--- src/rtl/add8u_err_monitor.sv ---
// add8u_err_monitor
// Error-characterisation engine for 8-bit unsigned approximate adders.
// Each accepted beat carries operands a/b and the candidate's 9-bit sum o.
// A two-stage pipeline computes |o - (a+b)| and folds it into four
// statistics over N_SAMPLES beats:
//   - sum of absolute error
//   - worst-case error
//   - count of erroneous beats
//   - sum of squared error
// A final output register stage makes a beat accepted at edge k visible
// after edge k+2. That is the same edge on which done rises for the last beat.

module add8u_err_monitor #(
  parameter int N_SAMPLES = 65536,
  parameter int CNT_W     = 17
) (
  input  logic               clk,
  input  logic               rst,
  input  logic               start,
  input  logic               s_valid,
  output logic               s_ready,
  input  logic [7:0]         a,
  input  logic [7:0]         b,
  input  logic [8:0]         o,
  output logic               busy,
  output logic               done,
  output logic [CNT_W+8:0]   err_sum,
  output logic [8:0]         err_max,
  output logic [CNT_W-1:0]   err_cnt,
  output logic [CNT_W+17:0]  sq_sum
);

  typedef enum logic [1:0] {
    S_IDLE  = 2'd0,
    S_RUN   = 2'd1,
    S_DRAIN = 2'd2,
    S_DONE  = 2'd3
  } state_t;

  // Beat-count thresholds in counter width.
  localparam logic [CNT_W-1:0] N_FULL = CNT_W'(N_SAMPLES);
  localparam logic [CNT_W-1:0] N_LAST = CNT_W'(N_SAMPLES - 1);

  // Absolute error of one beat.
  // The exact sum is 9 bits and cannot overflow. The signed difference needs
  // 10 bits, covering -510 .. +511.
  function automatic logic [8:0] abs_err(input logic [7:0] a_v,
                                         input logic [7:0] b_v,
                                         input logic [8:0] o_v);
    logic [8:0] exact_v;
    logic [9:0] d_v;
    exact_v = {1'b0, a_v} + {1'b0, b_v};
    d_v     = {1'b0, o_v} - {1'b0, exact_v};
    if (d_v[9]) begin
      abs_err = 9'(10'd0 - d_v);
    end else begin
      abs_err = d_v[8:0];
    end
  endfunction

  // Control state.
  state_t           state_q;
  logic             busy_q;
  logic             done_q;
  logic             drain_q;
  logic [CNT_W-1:0] cnt_q;

  // Stage 1: per-beat absolute error.
  logic             s1_vld_q;
  logic [8:0]       s1_e_q;

  // Stage 2: live accumulators.
  logic [CNT_W+8:0]  acc_sum_q,  acc_sum_d;
  logic [8:0]        acc_max_q,  acc_max_d;
  logic [CNT_W-1:0]  acc_cnt_q,  acc_cnt_d;
  logic [CNT_W+17:0] acc_sq_q,   acc_sq_d;

  // Output register stage.
  logic [CNT_W+8:0]  out_sum_q;
  logic [8:0]        out_max_q;
  logic [CNT_W-1:0]  out_cnt_q;
  logic [CNT_W+17:0] out_sq_q;

  logic             start_run_s;
  logic             accept_s;
  logic [8:0]       e_s;
  logic [17:0]      sq_s;

  // A start is honoured only from IDLE or DONE; a start during RUN or DRAIN
  // never restarts the run.
  assign start_run_s = start && ((state_q == S_IDLE) || (state_q == S_DONE));

  // Ready is combinational so that beat N_SAMPLES+1 can never be taken.
  assign s_ready  = (state_q == S_RUN) && (cnt_q != N_FULL);
  assign accept_s = s_valid && s_ready;
  assign e_s      = abs_err(a, b, o);
  assign sq_s     = {9'd0, s1_e_q} * {9'd0, s1_e_q};

  // Run-control FSM.
  // The sample counter, busy and done are updated alongside the state.
  always_ff @(posedge clk or posedge rst) begin
    if (rst) begin
      state_q <= S_IDLE;
      busy_q  <= 1'b0;
      done_q  <= 1'b0;
      drain_q <= 1'b0;
      cnt_q   <= '0;
    end else begin
      case (state_q)
        S_IDLE, S_DONE: begin
          if (start) begin
            state_q <= S_RUN;
            busy_q  <= 1'b1;
            done_q  <= 1'b0;
            drain_q <= 1'b0;
            cnt_q   <= '0;
          end
        end
        S_RUN: begin
          if (accept_s) begin
            cnt_q <= cnt_q + {{(CNT_W-1){1'b0}}, 1'b1};
            if (cnt_q == N_LAST) begin
              state_q <= S_DRAIN;
              drain_q <= 1'b0;
            end
          end
        end
        S_DRAIN: begin
          // Two cycles: one to accumulate the last beat, one to register it.
          if (drain_q) begin
            state_q <= S_DONE;
            busy_q  <= 1'b0;
            done_q  <= 1'b1;
            drain_q <= 1'b0;
          end else begin
            drain_q <= 1'b1;
          end
        end
        default: begin
          state_q <= S_IDLE;
          busy_q  <= 1'b0;
          done_q  <= 1'b0;
          drain_q <= 1'b0;
          cnt_q   <= '0;
        end
      endcase
    end
  end

  // Stage 1: capture the absolute error of each accepted beat.
  always_ff @(posedge clk or posedge rst) begin
    if (rst) begin
      s1_vld_q <= 1'b0;
      s1_e_q   <= 9'd0;
    end else if (start_run_s) begin
      s1_vld_q <= 1'b0;
      s1_e_q   <= 9'd0;
    end else begin
      s1_vld_q <= accept_s;
      if (accept_s) begin
        s1_e_q <= e_s;
      end
    end
  end

  // Next accumulator values.
  // All widths are sized so that no wrap occurs within one run.
  always_comb begin
    acc_sum_d = acc_sum_q;
    acc_max_d = acc_max_q;
    acc_cnt_d = acc_cnt_q;
    acc_sq_d  = acc_sq_q;
    if (s1_vld_q) begin
      acc_sum_d = acc_sum_q + {{CNT_W{1'b0}}, s1_e_q};
      acc_sq_d  = acc_sq_q + {{CNT_W{1'b0}}, sq_s};
      if (s1_e_q != 9'd0) begin
        acc_cnt_d = acc_cnt_q + {{(CNT_W-1){1'b0}}, 1'b1};
      end else begin
        acc_cnt_d = acc_cnt_q;
      end
      if (s1_e_q > acc_max_q) begin
        acc_max_d = s1_e_q;
      end else begin
        acc_max_d = acc_max_q;
      end
    end else begin
      acc_sum_d = acc_sum_q;
    end
  end

  // Stage 2: accumulators, cleared on the edge that enters RUN.
  always_ff @(posedge clk or posedge rst) begin
    if (rst) begin
      acc_sum_q <= '0;
      acc_max_q <= 9'd0;
      acc_cnt_q <= '0;
      acc_sq_q  <= '0;
    end else if (start_run_s) begin
      acc_sum_q <= '0;
      acc_max_q <= 9'd0;
      acc_cnt_q <= '0;
      acc_sq_q  <= '0;
    end else begin
      acc_sum_q <= acc_sum_d;
      acc_max_q <= acc_max_d;
      acc_cnt_q <= acc_cnt_d;
      acc_sq_q  <= acc_sq_d;
    end
  end

  // Output registers track the accumulators.
  // They clear together with them on restart, so stale results never show
  // once a new run begins.
  always_ff @(posedge clk or posedge rst) begin
    if (rst) begin
      out_sum_q <= '0;
      out_max_q <= 9'd0;
      out_cnt_q <= '0;
      out_sq_q  <= '0;
    end else if (start_run_s) begin
      out_sum_q <= '0;
      out_max_q <= 9'd0;
      out_cnt_q <= '0;
      out_sq_q  <= '0;
    end else begin
      out_sum_q <= acc_sum_q;
      out_max_q <= acc_max_q;
      out_cnt_q <= acc_cnt_q;
      out_sq_q  <= acc_sq_q;
    end
  end

  assign busy    = busy_q;
  assign done    = done_q;
  assign err_sum = out_sum_q;
  assign err_max = out_max_q;
  assign err_cnt = out_cnt_q;
  assign sq_sum  = out_sq_q;

endmodule

--- config.mk ---
export PLATFORM = ihp-sg13g2
export DESIGN_NAME = add8u_err_monitor
export DESIGN_NICKNAME = d
export VERILOG_FILES = /design/src/rtl/add8u_err_monitor.sv
export SDC_FILE = /design/constraint.sdc
export NUM_CORES = 1
export LEC_CHECK = 0
export CAP_MARGIN = 20
export CELL_PAD_IN_SITES_DETAIL_PLACEMENT = 0
export CELL_PAD_IN_SITES_GLOBAL_PLACEMENT = 1
export CORE_MARGIN = 20
export CORE_UTILIZATION = 45
export DETAILED_ROUTE_END_ITERATION = 6
export DONT_BUFFER_PORTS = 1
export GPL_ROUTABILITY_DRIVEN = 1
export PLACE_DENSITY_LB_ADDON = 0.1
export SETUP_SLACK_MARGIN = 0.15
export SLEW_MARGIN = 20
export SYNTH_ARGS = -nofsm -noshare
export SYNTH_HDL_FRONTEND = slang
export SYNTH_SLANG_ARGS = --single-unit
--- constraint.sdc ---
create_clock -name clk -period 10.4 [get_ports clk]
set_clock_uncertainty 0.2 [all_clocks]
set_input_delay 0.52 -clock clk [delete_from_list [all_inputs] [get_ports clk]]
set_output_delay 0.52 -clock clk [all_outputs]
set_load 0.02 [all_outputs]
; ---- Yosys cells after proc, flatten, opt, wreduce, memory -nomap -nowiden
; Cells that the tools add are included.
[word_totals]
register_bits = 206
out_inout_bits = 90
inputBits = 29
word_cells = 88
[op_classes]
multipliers = 1
n_mux = 36
n_lt_le_gt_ge = 1
reduce_logical = 19
eq_ne = 9
add_sub_neg = 7
[ops]
columns = operator, n
row1 = 2-to-1 mux 35 bit, 3
row2 = 2-to-1 mux 17 bit, 6
row3 = 2-to-1 mux 26 bit, 3
row4 = 2-to-1 mux 9 bit, 7
row5 = adder 35 x 18 -> 35 bit, 1
row6 = adder 17 x 1 -> 17 bit (second input constant), 2
row7 = case mux 17 bit (2 select lines), 1
row8 = adder 26 x 9 -> 26 bit, 1
row9 = multiplier 9 x 9 -> 18 bit, 1
row10 = equality test 17 x 16 -> 1 bit (second input constant), 1
row11 = inequality test 17 bit (second input constant), 1
row12 = nonzero test 2 bit, 6
row13 = subtractor 9 x 9 -> 10 bit, 1
row14 = adder 8 x 8 -> 9 bit, 1
row15 = > comparator 9 bit, 1
row16 = AND reduction 3 bit, 3
row17 = nonzero test 9 bit, 1
row18 = subtractor 1 x 9 -> 9 bit (first input constant), 1
row19 = 2-to-1 mux 1 bit, 8
row20 = 2-to-1 mux 2 bit, 4
row21 = inequality test 2 bit (second input constant), 3
row22 = case mux 2 bit (3 select lines), 1
row23 = equality test 2 bit (second input constant), 2
row24 = case mux 1 bit (2 select lines), 2
row25 = 9 further kinds, 12

; ---- Depth between registers and ports, before layout
[depth]
word_depth = 6
depth_mapped = 22
mapped_depth_nobuf = 15

; ---- Worst setup path before layout
; Ideal clock, no wire load.
[synth_timing]
path_type = register -> register
from = register s1_e_q[1]
to = register acc_sq_q[25]
arrival_time_ns = 2.626
synth_period_minus_slack_ns = 2.947
setup_ns = 0.122
t_required_ns = 10.078
path_stages_with_launch = 19
slack_ns = 7.453
path_buffers = 3
path_cell_list = dfrbpq_1 > buf_16 > nand2_2 > xor2_1 > mux2_2 > buf_8 > xnor2_1 > mux2_2 > and3_1 > o21ai_1 > nand3_1 > a22oi_1 > nand4_1 > a221oi_1 > nor2_2 > a221oi_1 > buf_4 > nand3b_1 > mux2_1
[synth_via]
elab_chain_cells = 4
[synth_rtl]
columns = element, line
row1 = start: declaration, 70  ; logic [8:0] s1_e_q;
row2 = start signal: assignment, 161  ; s1_e_q <= e_s;
row3 = multiplier 9 x 9 -> 18 bit, 97  ; assign sq_s = {9'd0, s1_e_q} * {9'd0, s1_e_q};
row4 = adder 35 x 18 -> 35 bit, 175  ; acc_sq_d = acc_sq_q + {{CNT_W{1'b0}}, sq_s};
row5 = 2-to-1 mux 35 bit, 173  ; if (s1_vld_q) begin
row6 = 2-to-1 mux 35 bit, 198  ; end else if (start_run_s) begin
row7 = end signal: assignment, 207  ; acc_sq_q <= acc_sq_d;
row8 = end: declaration, 76  ; logic [CNT_W+17:0] acc_sq_q, acc_sq_d;
; Every way passes these cells. The select of a mux whose other input is x is not followed.
; A chain may end at the register's enable or synchronous reset.

; ---- Worst setup path after layout
[layout_timing]
from = register s1_e_q[2]
to = register acc_sq_q[21]
; Same word-level chain as after synthesis.

==> impl_metrics.prom <==
# TYPE chip_impl_metric gauge
chip_impl_info{name="synth_comb_area_leader",value="simple AND/OR/NAND/NOR gates"} 1
chip_impl_info{name="yosysTopAreaCell",value="sg13g2_dfrbpq_1"} 1
chip_impl_metric{name="gp_congestion",unit=""} 0.508
chip_impl_metric{name="ff2ff_setup_slack",unit="ns"} 6.35
chip_impl_metric{name="layout-drive-gt1-share",unit="%"} 3.28
chip_impl_metric{name="synth_top_area_share",unit="%"} 41.4
chip_impl_metric{name="max-cap-violations",unit=""} 0
chip_impl_metric{name="worst-endpoint-required",unit="ns"} 10.38
chip_impl_metric{name="dpl_cell_area",unit="sq um"} 23800
chip_impl_metric{name="grt_max_degree",unit=""} 9
chip_impl_metric{name="cts_made_buffers",unit=""} 31
chip_impl_metric{name="total_via_count_after_detailed_routing",unit=""} 10500
chip_impl_info{name="cts-root-buf",value="sg13g2_buf_8"} 1
chip_impl_info{name="timing.critical_path.cells",value="buf_1 -> buf_1 -> buf_1 -> nand2_1 -> xor2_1 -> xnor2_1 -> mux2_1 -> nor3_2 -> mux2_1 -> nand2_2 -> xnor2_1 -> a21o_1 -> a21o_1 -> a221oi_1 -> nor2_2 -> a221oi_1 -> buf_1 -> buf_1 -> nor3_2 -> mux2_1"} 1
chip_impl_metric{name="fp.dieH",unit="um"} 273
chip_impl_info{name="setup_repair_after_global_routing_missed_its_margin",value="no"} 1
chip_impl_metric{name="clock_path_buffers",unit=""} 3
chip_impl_info{name="final_common_cell",value="sg13g2_dfrbpq_1"} 1
chip_impl_metric{name="grt_pass1_wl",unit="um"} 69800
chip_impl_metric{name="grt_antenna_before_repair",unit=""} 0
chip_impl_metric{name="core_footprint",unit="sq um"} 52700
chip_impl_metric{name="synth_warnings",unit=""} 1
chip_impl_info{name="endpoint_kind",value="flip-flop"} 1
chip_impl_metric{name="synthesis.area_per_instance",unit="sq um"} 15.1
chip_impl_metric{name="fp-row-count",unit=""} 60
chip_impl_metric{name="remaining_drc_errors",unit=""} 0
chip_impl_metric{name="post_synth_instance_area",unit="sq um"} 24400
chip_impl_metric{name="ir_worst_vdd",unit="mV"} 3.34
chip_impl_metric{name="cts_setup_buffers",unit=""} 0
chip_impl_metric{name="fillerInstances",unit=""} 3150
chip_impl_metric{name="worst_pin_slew",unit="ns"} 0.525
chip_impl_metric{name="nets",unit=""} 1674
chip_impl_info{name="crit_reg_reg_endpoint",value="acc_sq_q[21]"} 1
chip_impl_metric{name="worst-r2r-cell-count",unit=""} 20
chip_impl_metric{name="cts_repair_resize_count",unit=""} 0
chip_impl_metric{name="worstPathArrival",unit="ns"} 4.04
chip_impl_metric{name="clk_latency",unit="ns"} 0.30
chip_impl_info{name="tritoncts",value="done"} 1
chip_impl_metric{name="drtIter0Drc",unit=""} 359
chip_impl_metric{name="worst_slew_margin_rel",unit="%"} 79.1
chip_impl_metric{name="p_per_area",unit="nW/um^2"} 149
chip_impl_metric{name="cts.reportedPaths.clkPinSlew",unit="ns"} 0.03
chip_impl_metric{name="die_area",unit="sq um"} 74300
chip_impl_info{name="crit_path_top_delay_cell",value="sg13g2_a221oi_1"} 1
chip_impl_metric{name="drv_fanout",unit=""} 0
chip_impl_metric{name="power.static_leakage",unit="uW"} 1.84
chip_impl_metric{name="period_needed",unit="ns"} 4.05
chip_impl_metric{name="portBuffers",unit=""} 0
chip_impl_metric{name="complex_gate_fraction_of_the_synthesized_area",unit="%"} 12.2
chip_impl_metric{name="finalWirelength",unit="um"} 43900
chip_impl_metric{name="post_drt_wl_per_cell",unit="um"} 26.6
chip_impl_metric{name="finalHoldViolations",unit=""} 0
chip_impl_metric{name="finish.instance_area",unit="sq um"} 25200
chip_impl_metric{name="setup_tns",unit="ns"} 0
chip_impl_metric{name="metal4_length",unit="um"} 600
chip_impl_metric{name="hold_depth",unit=""} 1
chip_impl_metric{name="ios",unit=""} 119
chip_impl_metric{name="ys_ff_latch",unit=""} 206
chip_impl_metric{name="yosysUniqueCellTypes",unit=""} 39
chip_impl_metric{name="whs",unit="ns"} 0.0813
chip_impl_info{name="worstHoldEndpoint",value="sq_sum[34]"} 1
chip_impl_info{name="outcome",value="finished, final reports clean"} 1
chip_impl_metric{name="detailedPlace.worstSlack",unit="ns"} 6.40
chip_impl_metric{name="die-width",unit="um"} 273
chip_impl_metric{name="syn_nets",unit=""} 1642
chip_impl_info{name="startpoint_type",value="flip-flop"} 1
chip_impl_info{name="leading_post_synthesis_cells_by_cell_area",value="sg13g2_dfrbpq_1 (41%), sg13g2_xnor2_1 (6.4%), sg13g2_nor2_1 (5.5%), sg13g2_and2_1 (4.8%), sg13g2_o21ai_1 (4.1%)"} 1
chip_impl_metric{name="number_of_global_route_vias_before_repair",unit=""} 11000
chip_impl_metric{name="max_freq",unit="MHz"} 247
chip_impl_metric{name="detail-route-antenna-nets",unit=""} 0
chip_impl_metric{name="routed_via_density",unit=""} 6.39
chip_impl_metric{name="routedLengthmetal2",unit="um"} 23600
chip_impl_info{name="min-delay-start",value="acc_sq_q[34]"} 1
chip_impl_metric{name="initial_core_util",unit="%"} 46.2
chip_impl_info{name="critPathTopFamily",value="buffers and inverters"} 1
chip_impl_metric{name="flow.area_growth_from_synthesis",unit="%"} 3.38
chip_impl_metric{name="final-max-slew-violation-count",unit=""} 0
chip_impl_metric{name="critPathBufInv",unit=""} 5
chip_impl_metric{name="power.total",unit="uW"} 3750
chip_impl_metric{name="floorplan.tapcells",unit=""} 0
chip_impl_info{name="worstReg2RegStart",value="s1_e_q[2]"} 1
chip_impl_info{name="cp_common_cell",value="sg13g2_buf_1"} 1
chip_impl_metric{name="post_synth_inst_count",unit=""} 1613
chip_impl_metric{name="post_synth_and_or_nand_nor_area_fraction",unit="%"} 26.5
chip_impl_metric{name="cts_sinks",unit=""} 206
chip_impl_metric{name="muxShareOfSynthArea",unit="%"} 3.15
chip_impl_metric{name="post-route-worst-setup-slack",unit="ns"} 6.35
chip_impl_metric{name="synth-seq-area-share",unit="%"} 41.4
chip_impl_metric{name="dpl.hpwl",unit="um"} 34500
chip_impl_metric{name="cp_slowest_stage_delay",unit="ns"} 0.35
chip_impl_metric{name="grt_overflow_total",unit=""} 0
chip_impl_metric{name="antenna-diode-count",unit=""} 0
chip_impl_metric{name="first_drt_pass_iteration_count",unit=""} 4
chip_impl_metric{name="final_min_period_over_clock_period",unit="%"} 39.0
chip_impl_metric{name="metal3RoutedLength",unit="um"} 19700
chip_impl_metric{name="synth_xor_area_share",unit="%"} 9.30
chip_impl_metric{name="htree_num_levels",unit=""} 2
chip_impl_info{name="most_frequent_cells_in_the_layout",value="sg13g2_dfrbpq_1 (206), sg13g2_nor2_1 (185), sg13g2_and2_1 (129), sg13g2_nand2_1 (129), sg13g2_buf_1 (126)"} 1
chip_impl_metric{name="overall_global_routing_resource_usage",unit="%"} 7.71
chip_impl_metric{name="final-setup-viol-count",unit=""} 0
chip_impl_info{name="hp_class",value="reg -> reg"} 1
chip_impl_metric{name="postCtsHoldBufs",unit=""} 0
chip_impl_info{name="critPathKind",value="reg -> reg"} 1
chip_impl_metric{name="path_max_fanout",unit=""} 8
## per-stage QoR
stage	cells	utilization (%)
final	1647	47.8
after global routing	1647	47.8
after CTS	1647	47.8
after detailed placement	1612	45.1
after global placement	1612	45.1
after floorplan	1613	-
## state kept, by name (all words and copies together), names as in the netlist, 17 cells and up
register / flops
err_sum: 26
acc_sum_q: 26
acc_sq_q: 35
cnt_q: 17
sq_sum: 35
err_cnt: 17
acc_cnt_q: 17
## kinds of logic after synthesis
| logic type | count (synthesis) |
|---|---|
| and+or+nand+nor | 738 |
| xor gates and xnor gates | 156 |
| muxes | 42 |
| buffers and inverters | 180 |
| DFF | 206 |
| AOI/OAI and AO/OA | 291 |
## final cells by class
class / count / area, sq um / share of cell area [%]
clock buffers: 33 / 1390 / 5.51
clock inverters: 2 / 10.9 / 0.0432
inverters: 53 / 290 / 1.15
multi-input cells: 1227 / 12500 / 49.6
flip-flops and latches: 206 / 10100 / 40.1
repair buffers: 126 / 914 / 3.63
## cell usage after synthesis, drive strengths merged
cell type	count
xor2	49
nor2	186
nand4	27
and4	9
o21ai	109
or3	11
a21oi	94
buf	127
nand2	135
dfrbpq	206
or4	2
nand3b	14
xnor2	107
inv	53
nand2b	38
nor4	14
nor2b	32
mux2	42
a21o	28
a221oi	32
nor3	39
and3	15
nand3	62
or2	25
a22oi	28
and2	129
## power by group
group	internal, uW	switching, uW
clock network	424	223
registers	1430	209
logic	634	825
## worst max path at each step
stage / depth (start not counted) / endpoint / from
detailed placement: 20 / acc_sq_q[21] / s1_e_q[2]
CTS: 20 / acc_sq_q[21] / s1_e_q[2]
global route: 20 / acc_sq_q[22] / s1_e_q[2]
global placement: 20 / acc_sq_q[21] / s1_e_q[2]
finish: 20 / acc_sq_q[21] / s1_e_q[2]
floorplan: 1 / acc_cnt_q[0] / rst
## metal layers
metal | share of wire [%] | track usage, %
Metal2 | 54 | 18.7
Metal5 | 0 | 0
Metal4 | 1.4 | 0
Metal3 | 45 | 12.7
No activity file was read; power rests on OpenSTA's default activity.
